$ cat config.mk
export PLATFORM = ihp-sg13g2
export DESIGN_NAME = pcs25g_link_ctrl
export DESIGN_NICKNAME = d
export VERILOG_FILES = /design/src/rtl/pcs25g_link_ctrl.sv
export SDC_FILE = /design/constraint.sdc
export NUM_CORES = 1
export LEC_CHECK = 0
export BUFFER_PORTS_ARGS = -buffer_cell sg13g2_buf_2
export CAP_MARGIN = 20
export CORE_MARGIN = 20
export CORE_UTILIZATION = 57
export CTS_CLUSTER_DIAMETER = 200
export DETAILED_ROUTE_END_ITERATION = 6
export HOLD_SLACK_MARGIN = 0.05
export PLACE_DENSITY = 0.89
export SYNTH_ARGS = -nofsm -noshare
export SYNTH_HDL_FRONTEND = slang
export SYNTH_SLANG_ARGS = --single-unit
$ cat constraint.sdc
create_clock -name clk -period 1.7 [get_ports clk]
set_input_delay 0.34 -clock clk [delete_from_list [all_inputs] [get_ports clk]]
set_output_delay 0.34 -clock clk [all_outputs]
set_load 0.02 [all_outputs]
$ cat src/rtl/pcs25g_link_ctrl.sv
// Link bring-up sequencer for the 25G PCS + RS-FEC receive path: block lock, polarity
// correction, AM lock, deskew and FEC alignment, then link_up. All outputs registered.
module pcs25g_link_ctrl #(
  parameter int LANES        = 4,
  parameter int TIMER_W      = 16,
  parameter int LOCK_TIMEOUT = 4095,
  parameter int MAX_RETRY    = 3
) (
  input  logic             clk,
  input  logic             rst_n,
  input  logic             enable,
  input  logic             infer_polar,
  input  logic [LANES-1:0] given_polar,
  input  logic             infer_blocklock,
  input  logic [LANES-1:0] given_blocklock,
  input  logic [LANES-1:0] block_lock,
  input  logic             am_lock,
  input  logic             deskew_done,
  input  logic             bypass_fec,
  input  logic             fec_align,
  output logic [LANES-1:0] polar_inv,
  output logic             lane_rst,
  output logic [2:0]       state,
  output logic             link_up,
  output logic [1:0]       retry_cnt,
  output logic             timeout_err
);

  typedef enum logic [2:0] {
    IDLE        = 3'd0,
    RST_LANES   = 3'd1,
    WAIT_BLOCK  = 3'd2,
    FLIP_POLAR  = 3'd3,
    WAIT_AM     = 3'd4,
    WAIT_DESKEW = 3'd5,
    WAIT_FEC    = 3'd6,
    LINK_UP     = 3'd7
  } state_t;

  localparam logic [TIMER_W-1:0] TIMEOUT_VAL = TIMER_W'(LOCK_TIMEOUT);
  localparam logic [TIMER_W-1:0] TIMER_MAX   = '1;
  localparam logic [1:0]         RETRY_MAX   = 2'(MAX_RETRY);

  state_t             cur_state;
  state_t             nxt_state;
  logic [TIMER_W-1:0] timer;
  logic [LANES-1:0]   eff_lock;
  logic               all_lock;
  logic               timed_out;
  logic               retry_inc;

  assign state     = cur_state;
  assign eff_lock  = infer_blocklock ? block_lock : given_blocklock;
  assign all_lock  = &eff_lock;
  assign timed_out = (timer == TIMEOUT_VAL);

  // NOTE: every signal written here gets a default first, so no path can infer a latch.
  always_comb begin
    nxt_state = cur_state;
    retry_inc = 1'b0;
    if (!enable) begin
      nxt_state = IDLE;
    end else begin
      unique case (cur_state)
        IDLE:       nxt_state = RST_LANES;
        RST_LANES:  nxt_state = WAIT_BLOCK;
        WAIT_BLOCK: begin
          if (all_lock) begin
            nxt_state = WAIT_AM;
          end else if (timed_out) begin
            nxt_state = infer_polar ? FLIP_POLAR : RST_LANES;
            retry_inc = 1'b1;
          end
        end
        FLIP_POLAR: nxt_state = RST_LANES;
        WAIT_AM: begin
          if (!all_lock) begin
            nxt_state = RST_LANES;
          end else if (am_lock) begin
            nxt_state = WAIT_DESKEW;
          end else if (timed_out) begin
            nxt_state = RST_LANES;
            retry_inc = 1'b1;
          end
        end
        WAIT_DESKEW: begin
          if (!all_lock || !am_lock)  nxt_state = RST_LANES;
          else if (deskew_done)       nxt_state = bypass_fec ? LINK_UP : WAIT_FEC;
        end
        WAIT_FEC: begin
          if (!all_lock || !am_lock)  nxt_state = RST_LANES;
          else if (fec_align)         nxt_state = LINK_UP;
        end
        LINK_UP: begin
          if (!all_lock || !am_lock || !deskew_done || (!fec_align && !bypass_fec))
            nxt_state = RST_LANES;
        end
        default:    nxt_state = IDLE;
      endcase
    end
  end

  // NOTE: sequential state uses non-blocking assignments so every register sees pre-edge values.
  always_ff @(posedge clk or negedge rst_n) begin
    if (!rst_n) begin
      cur_state   <= IDLE;
      timer       <= '0;
      polar_inv   <= '0;
      lane_rst    <= 1'b0;
      link_up     <= 1'b0;
      retry_cnt   <= 2'd0;
      timeout_err <= 1'b0;
    end else begin
      cur_state <= nxt_state;
      if (nxt_state != cur_state)  timer <= '0;
      else if (timer != TIMER_MAX) timer <= timer + 1'b1;

      lane_rst <= (nxt_state == RST_LANES);
      link_up  <= (nxt_state == LINK_UP);

      // Locked lanes keep their polarity; only lanes still unlocked are inverted.
      if (cur_state == IDLE && nxt_state == RST_LANES)
        polar_inv <= given_polar;
      else if (cur_state == FLIP_POLAR && nxt_state == RST_LANES)
        polar_inv <= polar_inv ^ ~eff_lock;

      if (nxt_state == IDLE) begin
        retry_cnt   <= 2'd0;
        timeout_err <= 1'b0;
      end else if (nxt_state == LINK_UP) begin
        retry_cnt   <= 2'd0;
      end else if (retry_inc) begin
        if (retry_cnt != RETRY_MAX)            retry_cnt   <= retry_cnt + 2'd1;
        if (retry_cnt >= RETRY_MAX - 2'd1)     timeout_err <= 1'b1;
      end
    end
  end

endmodule

==> results of run 1 <==
## registers in the layout (all words and copies together), names as in the netlist
| name | cells |
|---|---|
| timer | 16 |
| state | 3 |
| lane_rst | 1 |
| polar_inv | 4 |
| link_up | 1 |
| timeout_err | 1 |
| retry_cnt | 2 |
## layer usage
metal / up-vias / track usage [%] / part of all wire (%)
Metal5: - / 0 / 0
Metal4: 0 / 0.2802 / 5.3
Metal2: 743 / 17.55 / 53
Metal1: 899 / - / -
Metal3: 48 / 9.647 / 41
## cell type report
cell class	instances	share of cell area, %
Sequential cell	28	37.04
Inverter	11	1.666
Clock buffer	5	1.960
Timing Repair Buffer	54	12.69
Multi-Input combinational cell	167	46.64
## cell usage after synthesis, types with 3 or more instances
cell type / count / share of area (%)
a21o_1: 4 / 1.5
a21oi_1: 11 / 3.0
a221oi_1: 7 / 3.1
a22oi_1: 6 / 2.0
and2_1: 11 / 3.0
and3_1: 7 / 2.7
and4_1: 4 / 1.8
buf_1: 4 / 0.88
buf_8: 3 / 2.1
dfrbpq_1: 28 / 42
inv_1: 10 / 1.7
nand2_1: 7 / 1.5
nand2b_1: 6 / 1.7
nand3_1: 8 / 2.2
nand4_1: 5 / 1.7
nor2_1: 12 / 2.6
nor2b_1: 11 / 3.0
nor3_1: 25 / 6.9
nor4_1: 4 / 1.3
o21ai_1: 15 / 4.1
or2_1: 3 / 0.83
xnor2_1: 7 / 3.1
xor2_1: 5 / 2.2
## timing repair
item | in CTS | in global routing
setup buffers | 0 | 3
setup endpoints to repair | 0 | 12
resized for setup | 0 | 1
## worst min-delay path by stage
stage / startpoint / endpoint / slack, ns / cells after the start
after floorplan: timer[13] / timer[13] / 0.29 / 2
after global placement: timeout_err / timeout_err / 0.28 / 2
after detailed placement: polar_inv[2] / polar_inv[2] / 0.29 / 2
after CTS: polar_inv[3] / polar_inv[3] / 0.31 / 2
after global routing: polar_inv[1] / polar_inv[1] / 0.32 / 2
final: polar_inv[3] / polar_inv[3] / 0.30 / 2
## through the flow
stage               utilization, %  total power [mW]  hold WS [ns]  setup WS [ns]  cell area (um2)
floorplan                        -             1.271        0.2947         0.2358             3293
global placement             66.22             1.365        0.2766        0.05382             3607
detailed placement           66.22             1.374        0.2931       -0.01142             3607
CTS                          67.55             1.606        0.3067         0.1253             3680
global route                 67.99             1.664        0.3188        0.01191             3703
finish                       67.99             1.602        0.3039         0.1395             3703
## cell families after synthesis
group,share of synthesized area (%)
simple gates,32.29
compound gates,13.77
buf+inv,5.896
xor+xnor,5.290
mux,1.102
flops,41.66
## power groups by stage
| stage | sequential (mW) | clock [mW] | combinational [mW] |
|---|---|---|---|
| floorplan | 1.07 | 0 | 0.200 |
| global placement | 1.05 | 0 | 0.319 |
| detailed placement | 1.05 | 0 | 0.326 |
| CTS | 1.04 | 0.242 | 0.328 |
| global route | 1.04 | 0.260 | 0.363 |
| finish | 1.04 | 0.238 | 0.329 |
## critical path: stages
cell     delay (ns)
buf_2          0.06
and4_1         0.18
a22oi_1        0.14
buf_2          0.14
nor4_1         0.25
a21o_1         0.17
or3_1          0.18
buf_1          0.13
nor3_1         0.04
==> out/metrics.cfg, run 1 <==
[outcome]
status = complete, no violations

[grt]
grt_first_pass_wirelength_um = 10220
grt_pass1_vias = 1711
overflow = 0
antenna_found_initial = 0
grt_usage_pct = 6.608
grt_max_degree = 9

[timing]
max_freq_ghz = 0.6408
clock_skew_ns = 0.006946
tns_ns = 0
finalHoldViolations = 0
rsz0062_at_grt = no
slew_viol_final = 0
min_period_ns = 1.560
min_period_over_period_pct = 91.79
finalSetupViolations = 0
worstMarginPinSlew_ns = 0.4309
slew_headroom_pct = 82.81
drv_fanout = 0

[layout]
num_antenna_cells = 0
multi_input_area_um2 = 1727
layout_commonest_cell = buf_2
area_growth_pct = 12.45
seqCellArea_um2 = 1372
fillerInstances = 277
instances_no_fill = 265
nets = 288
drive_gt1_share_pct = 16.23
final_cell_mix = buf_2 (34), dfrbpq_1 (28), nor3_1 (25)

[floorplanning]
die_h_um = 116.0
coreArea_um2 = 5447
die_w_um = 116.0
num_io_pins = 33
tap_cells = 0
initial_core_util_pct = 60.46
rows = 19
die-area_um2 = 13460

[clock_network]
cts_tree = done
insertion_delay_ns = 0.19
numCtsBuffers = 5
path_clk_slew_ns = 0.05
hold_buffers = 0
htree_levels = 2
cts_buffer_depth = 2
clock_sinks = 28
root_buffer = buf_4

[drt]
wirelength_metal2_um = 3346
dr_wl_metal4_um = 333
drc_errors = 0
vias = 1690
drt_wl_total_um = 6262
ant_nets = 0
dr.pass1.iters = 4
drt-wirelength-per-cell_um = 23.63
first_iter_violations = 119
routed_via_density = 6.377
wl_metal3_um = 2582

[worst_setup_path]
critPathLaunch = block_lock[3]
worstSetupStartpointType = input port
rr_endpoint = timer[5]
end_kind = flop
crit_end = timer[12]
crit_type = input port to flop
timing.rr.start = timer[14]
r2r_cells = 7
arrival_ns = 1.64
ff2ff_setup_slack_ns = 0.15
cp_max_fo = 7
required_ns = 1.77

[yosys]
synth_top_flop_cell = dfrbpq_1
synth.avg_cell_area_um2 = 15.25
syn_inst = 216
netlist_area_um2 = 3293
synth_nets = 237
yosysWarnings = 1
synth_cell_types = 32
ys_ff_latch = 28
yosysSeqAreaShare_pct = 41.66

[placement]
port_buffers = 32
dpl.hpwl_um = 4916
dp_cells = 257
globalplace.congestion = 0.5289

[power_and_ir_drop]
pwr-share-seq_pct = 64.6
leakage_nw = 125.4
power_density_nw_per_um2 = 432.6
ir_worst_vdd_mv = 2.711
p_sw_mw = 0.3596
pwr-share-clk_pct = 14.8
p_sw_share_pct = 22.45
p_int_mw = 1.242
comb_power_share_pct = 20.5

[run]
drv_cap = 0

[worst_hold_path]
hp-class = flop to flop

Power figures use the tool's default switching activity.
==> run 2, diff against run 1 <==
--- a/config.mk
+++ b/config.mk
@@ -5,7 +5,7 @@
 export SDC_FILE = /design/constraint.sdc
 export NUM_CORES = 1
 export LEC_CHECK = 0
-export BUFFER_PORTS_ARGS = -buffer_cell sg13g2_buf_2
+export BUFFER_PORTS_ARGS = -buffer_cell sg13g2_buf_4
 export CAP_MARGIN = 20
 export CORE_MARGIN = 20
 export CORE_UTILIZATION = 57
==> constraint.sdc (replaced) <==
create_clock -name clk -period 1.7 [get_ports clk]
set_input_delay 0.17 -clock clk [delete_from_list [all_inputs] [get_ports clk]]
set_output_delay 0.17 -clock clk [all_outputs]
set_load 0.02 [all_outputs]
==> out/metrics.cfg, run 2 (synthesis gave the netlist of run 1 again) <==
[timing]
min_period_ns = 1.572  ; was 1.560 ns
slew_headroom_pct = 82.96  ; was 82.81%
max_freq_ghz = 0.6363  ; was 0.6408 GHz
tns_ns = 0  ; unchanged
min_period_over_period_pct = 92.45  ; was 91.79%
slew_viol_final = 0  ; unchanged
worstMarginPinSlew_ns = 0.4273  ; was 0.4309 ns
final.setup.worst_slack_ns = 0.1283  ; was 0.1395 ns
drv_fanout = 0  ; unchanged
finalSetupViolations = 0  ; unchanged
rsz0062_at_grt = no  ; unchanged
finalHoldViolations = 0  ; unchanged
clock_skew_ns = 0.005811  ; was 0.006946 ns

[drt]
routed_via_density = 6.335  ; was 6.377
drt_wl_total_um = 6013  ; was 6262 um
vias = 1647  ; was 1,690
first_iter_violations = 104  ; was 119
drt-wirelength-per-cell_um = 23.13  ; was 23.63 um
drc_errors = 0  ; unchanged
dr.pass1.iters = 4  ; unchanged
ant_nets = 0  ; unchanged

[worst_hold_path]
min_path_cells = 2  ; unchanged
hp-class = input port to flop  ; was flop to flop
min-delay-start = enable  ; was polar_inv[3]
hold_end = state[2]  ; was polar_inv[3]

[grt]
grt_max_degree = 9  ; unchanged
grt_first_pass_wirelength_um = 10130  ; was 10,220 um
globalRoutemetal3Util_pct = 9.542  ; was 9.647%
use_metal2_pct = 17.62  ; was 17.55%
busiest_layer = Metal2  ; unchanged
overflow = 0  ; unchanged
antenna_found_initial = 0  ; unchanged
grt_pass1_vias = 1666  ; was 1,711
use_metal4_pct = 0  ; was 0.2802%
grt_usage_pct = 6.533  ; was 6.608%

[layout]
largest_register_ffs = 16  ; unchanged
num_antenna_cells = 0  ; unchanged
nets = 283  ; was 288
layout_commonest_cell = buf_4  ; was buf_2
instances_no_fill = 260  ; was 265
area_growth_pct = 16.03  ; was 12.45%
top_register = timer  ; unchanged
final_cell_mix = buf_4 (37), dfrbpq_1 (28), nor3_1 (25)  ; was buf_2 (34), dfrbpq_1 (28), nor3_1 (25)
drive_gt1_share_pct = 15.38  ; was 16.23%

[clock_network]
cts_tree = done  ; unchanged
clock_sinks = 28  ; unchanged
path_clk_slew_ns = 0.05  ; about the same
root_buffer = buf_4  ; unchanged
insertion_delay_ns = 0.20  ; was 0.19 ns
cts_setup_buffers = 0  ; unchanged
cts_resized = 0  ; unchanged
numCtsBuffers = 5  ; unchanged
hold_buffers = 0  ; unchanged
htree_levels = 2  ; unchanged
cts_buffer_depth = 2  ; unchanged

[worst_setup_path]
critPathLaunch = timer[14]  ; was block_lock[3]
crit_type = flop to flop  ; was input port to flop
cp_max_fo = 7  ; unchanged
rr_endpoint = timer[15]  ; was timer[5]
required_ns = 1.78  ; was 1.77 ns
arrival_ns = 1.65  ; was 1.64 ns
worstSetupStartpointType = flop  ; was input port
ff2ff_setup_slack_ns = 0.13  ; was 0.15 ns
end_kind = flop  ; unchanged
timing.rr.start = timer[14]  ; unchanged
r2r_cells = 7  ; unchanged

[floorplanning]
num_io_pins = 33  ; unchanged
die-area_um2 = 13460  ; unchanged
coreArea_um2 = 5447  ; unchanged
rows = 19  ; unchanged
die_h_um = 116.0  ; unchanged
initial_core_util_pct = 60.46  ; unchanged
tap_cells = 0  ; unchanged
die_w_um = 116.0  ; unchanged

[placement]
post-place-ws_ns = 0.1521  ; was -0.01142 ns
dpl.hpwl_um = 4911  ; was 4916 um
dp_cells = 255  ; was 257
globalplace.congestion = 0.5299  ; was 0.5289
port_buffers = 32  ; unchanged

[power_and_ir_drop]
leakage_nw = 123.3  ; was 125.4 nW
ir_worst_vdd_mv = 3.537  ; was 2.711 mV
power_density_nw_per_um2 = 427.0  ; was 432.6 nW/um2

[run]
drv_cap = 0  ; unchanged

[outcome]
status = complete, no violations  ; unchanged

[run 2: cell count changes in the layout (fill, tap and decap cells not counted)]
cell	change
buf_1	-2
buf_2	-34
buf_4	+32
buf_8	-1
[run 2: area by class of cell]
class,instances,area [um2]
sequential,28,1372
inverter,11,61.69
multi-input combinational,167,1727
fill,265,1626
timing repair buffer,49,587.9
clock buffer,5,72.58
[run 2: stage by stage]
| stage | area [um2] | hold WS [ns] | utilization [%] | power [mW] |
|---|---|---|---|---|
| CTS | 3821 | 0.1504 | 70.15 | 1.641 |
| global placement | 3749 | 0.2806 | 68.82 | 1.396 |
| detailed placement | 3749 | 0.2901 | 68.82 | 1.407 |
| finish | 3821 | 0.1529 | 70.15 | 1.632 |
| floorplan | 3293 | 0.2565 | - | 1.271 |
| global route | 3821 | 0.1531 | 70.15 | 1.707 |
[run 2: how the worst max path moves through the flow]
stage                end  slack (ns)
2_1_floorplan   timer[0]        0.35
3_3_place_gp    timer[2]        0.19
3_5_place_dp    timer[1]        0.15
4_1_cts        timer[15]        0.13
5_1_grt        timer[15]        0.01
6_report       timer[15]        0.13
[run 2: critical path, stage by stage (launching register included)]
cell	delay [ns]
dfrbpq_1	0.24
or4_1	0.25
nor4_2	0.22
a221oi_1	0.11
or2_1	0.14
a221oi_1	0.23
buf_1	0.20
nor3_1	0.07
[run 2: report_power, final]
part / internal [mW] / switching [mW]
combinational: 0.165 / 0.191
clock: 0.109 / 0.128
sequential: 0.995 / 0.0438
[run 2: metal layers]
metal | part of all wire (%) | wire length, um
Metal2 | 54 | 3267
Metal3 | 42 | 2541
Metal4 | 3.4 | 204
Metal5 | 0 | 0
==> run 3, diff against run 2 <==
--- a/config.mk
+++ b/config.mk
@@ -8,11 +8,11 @@
 export BUFFER_PORTS_ARGS = -buffer_cell sg13g2_buf_4
 export CAP_MARGIN = 20
 export CORE_MARGIN = 20
-export CORE_UTILIZATION = 57
+export CORE_UTILIZATION = 61
 export CTS_CLUSTER_DIAMETER = 200
 export DETAILED_ROUTE_END_ITERATION = 6
 export HOLD_SLACK_MARGIN = 0.05
-export PLACE_DENSITY = 0.89
+export PLACE_DENSITY = 0.95
 export SYNTH_ARGS = -nofsm -noshare
 export SYNTH_HDL_FRONTEND = slang
 export SYNTH_SLANG_ARGS = --single-unit
==> constraint.sdc (replaced) <==
create_clock -name clk -period 2 [get_ports clk]
set_input_delay 0.2 -clock clk [delete_from_list [all_inputs] [get_ports clk]]
set_output_delay 0.2 -clock clk [all_outputs]
set_load 0.02 [all_outputs]
==> out/metrics.cfg, run 3 (synthesis gave the netlist of run 1 again) <==
[timing]
tns_ns = 0  ; unchanged
min_period_ns = 1.616  ; was 1.572 ns
min_period_over_period_pct = 80.81  ; was 92.45%
final.setup.worst_slack_ns = 0.3838  ; was 0.1283 ns
worstMarginPinSlew_ns = 0.4355  ; was 0.4273 ns
finalSetupViolations = 0  ; unchanged
clock_skew_ns = 0.004019  ; was 0.005811 ns
max_freq_ghz = 0.6188  ; was 0.6363 GHz
finalHoldViolations = 0  ; unchanged
slew_viol_final = 0  ; unchanged
drv_fanout = 0  ; unchanged
rsz0062_at_grt = no  ; unchanged
slew_headroom_pct = 82.63  ; was 82.96%

[drt]
drt-wirelength-per-cell_um = 22.67  ; was 23.13 um
dr.pass1.iters = 4  ; unchanged
vias = 1669  ; was 1,647
drc_errors = 0  ; unchanged
first_iter_violations = 112  ; was 104
routed_via_density = 6.545  ; was 6.335
ant_nets = 0  ; unchanged
drt_wl_total_um = 5781  ; was 6013 um

[clock_network]
cts_buffer_depth = 2  ; unchanged
numCtsBuffers = 5  ; unchanged
cts_setup_buffers = 0  ; unchanged
cts_tree = done  ; unchanged
path_clk_slew_ns = 0.05  ; about the same
cts_resized = 0  ; unchanged
hold_buffers = 0  ; unchanged
root_buffer = buf_4  ; unchanged
htree_levels = 2  ; unchanged
clock_sinks = 28  ; unchanged
insertion_delay_ns = 0.20  ; about the same

[worst_setup_path]
crit_type = flop to flop  ; unchanged
cp_max_fo = 8  ; was 7
end_kind = flop  ; unchanged
ff2ff_setup_slack_ns = 0.38  ; was 0.13 ns
arrival_ns = 1.69  ; was 1.65 ns
worstSetupStartpointType = flop  ; unchanged
required_ns = 2.08  ; was 1.78 ns

[layout]
num_antenna_cells = 0  ; unchanged
drive_gt1_share_pct = 15.69  ; was 15.38%
seqCellArea_um2 = 1372  ; unchanged
final_cell_mix = buf_4 (37), dfrbpq_1 (28), nor3_1 (25)  ; unchanged
final_core_util_pct = 76.24  ; was 70.15%
layout_commonest_cell = buf_4  ; unchanged
multi_input_area_um2 = 1727  ; unchanged
nets = 278  ; was 283
fillerInstances = 224  ; was 265
largest_register_ffs = 16  ; unchanged
top_register = timer  ; unchanged
area_growth_pct = 14.93  ; was 16.03%
instances_no_fill = 255  ; was 260

[placement]
post-place-ws_ns = 0.4317  ; was 0.1521 ns
globalplace.congestion = 0.4974  ; was 0.5299
dp_cells = 250  ; was 255
dpl.hpwl_um = 4655  ; was 4911 um
port_buffers = 32  ; unchanged

[grt]
overflow = 0  ; unchanged
grt_max_degree = 9  ; unchanged
antenna_found_initial = 0  ; unchanged
grt_first_pass_wirelength_um = 9648  ; was 10,130 um
grt_usage_pct = 6.754  ; was 6.533%
grt_pass1_vias = 1645  ; was 1,666

[floorplanning]
die-area_um2 = 12880  ; was 13,460 um2
initial_core_util_pct = 66.34  ; was 60.46%
tap_cells = 0  ; unchanged
coreArea_um2 = 4964  ; was 5447 um2
num_io_pins = 33  ; unchanged
rows = 18  ; was 19
die_w_um = 113.5  ; was 116.0 um
die_h_um = 113.5  ; was 116.0 um

[power_and_ir_drop]
leakage_nw = 94.25  ; was 123.3 nW
ir_worst_vdd_mv = 2.390  ; was 3.537 mV
power_density_nw_per_um2 = 364.9  ; was 427.0 nW/um2
finalPower_mw = 1.381  ; was 1.632 mW

[worst_hold_path]
hp-class = input port to flop  ; unchanged

[outcome]
status = complete, no violations  ; unchanged

[run]
drv_cap = 0  ; unchanged

-- run 3: area by class of cell --
cell class              instances  share of cell area [%]
multi-input cells             167                   45.64
flip-flops and latches         28                   36.24
repair buffers                 44                   14.57
clock buffers                   5                   1.918
inverters                      11                   1.630
-- run 3: routing by layer --
metal / track usage [%] / wire length [um]
Metal2: 17.14 / 2999
Metal3: 10.68 / 2635
Metal4: 0 / 146
Metal5: 0 / 0
-- run 3: worst max-delay path, stage by stage, from the launching register on --
cell      delay [ns]
dfrbpq_1        0.21
nand4_1         0.29
nor4_2          0.28
nand2b_1        0.13
a221oi_1        0.18
or3_1           0.15
buf_1           0.17
nor3_1          0.08
-- run 3: power breakdown --
group | total (mW) | internal (mW) | switching, mW
combinational | 0.299 | 0.138 | 0.161
sequential | 0.882 | 0.846 | 0.0361
clock | 0.200 | 0.0924 | 0.107
-- run 3: metrics by stage --
step                hold slack, ns  instance area [um2]
finish                      0.1832                 3785
global route                0.1731                 3785
CTS                         0.1771                 3785
detailed placement          0.2857                 3712
global placement            0.2809                 3712
floorplan                   0.2865                 3293
-- run 3: worst paths after layout --
| check | start | to | cells past startpoint |
|---|---|---|---|
| min in group asynchronous | rst_n | timer[9] | 1 |
| max reg2reg | timer[5] | timer[10] | 7 |
| max in group asynchronous | rst_n | polar_inv[3] | 3 |
| min | enable | state[1] | 2 |
| min reg2reg | timeout_err | timeout_err | 2 |
| max | timer[5] | timer[10] | 7 |
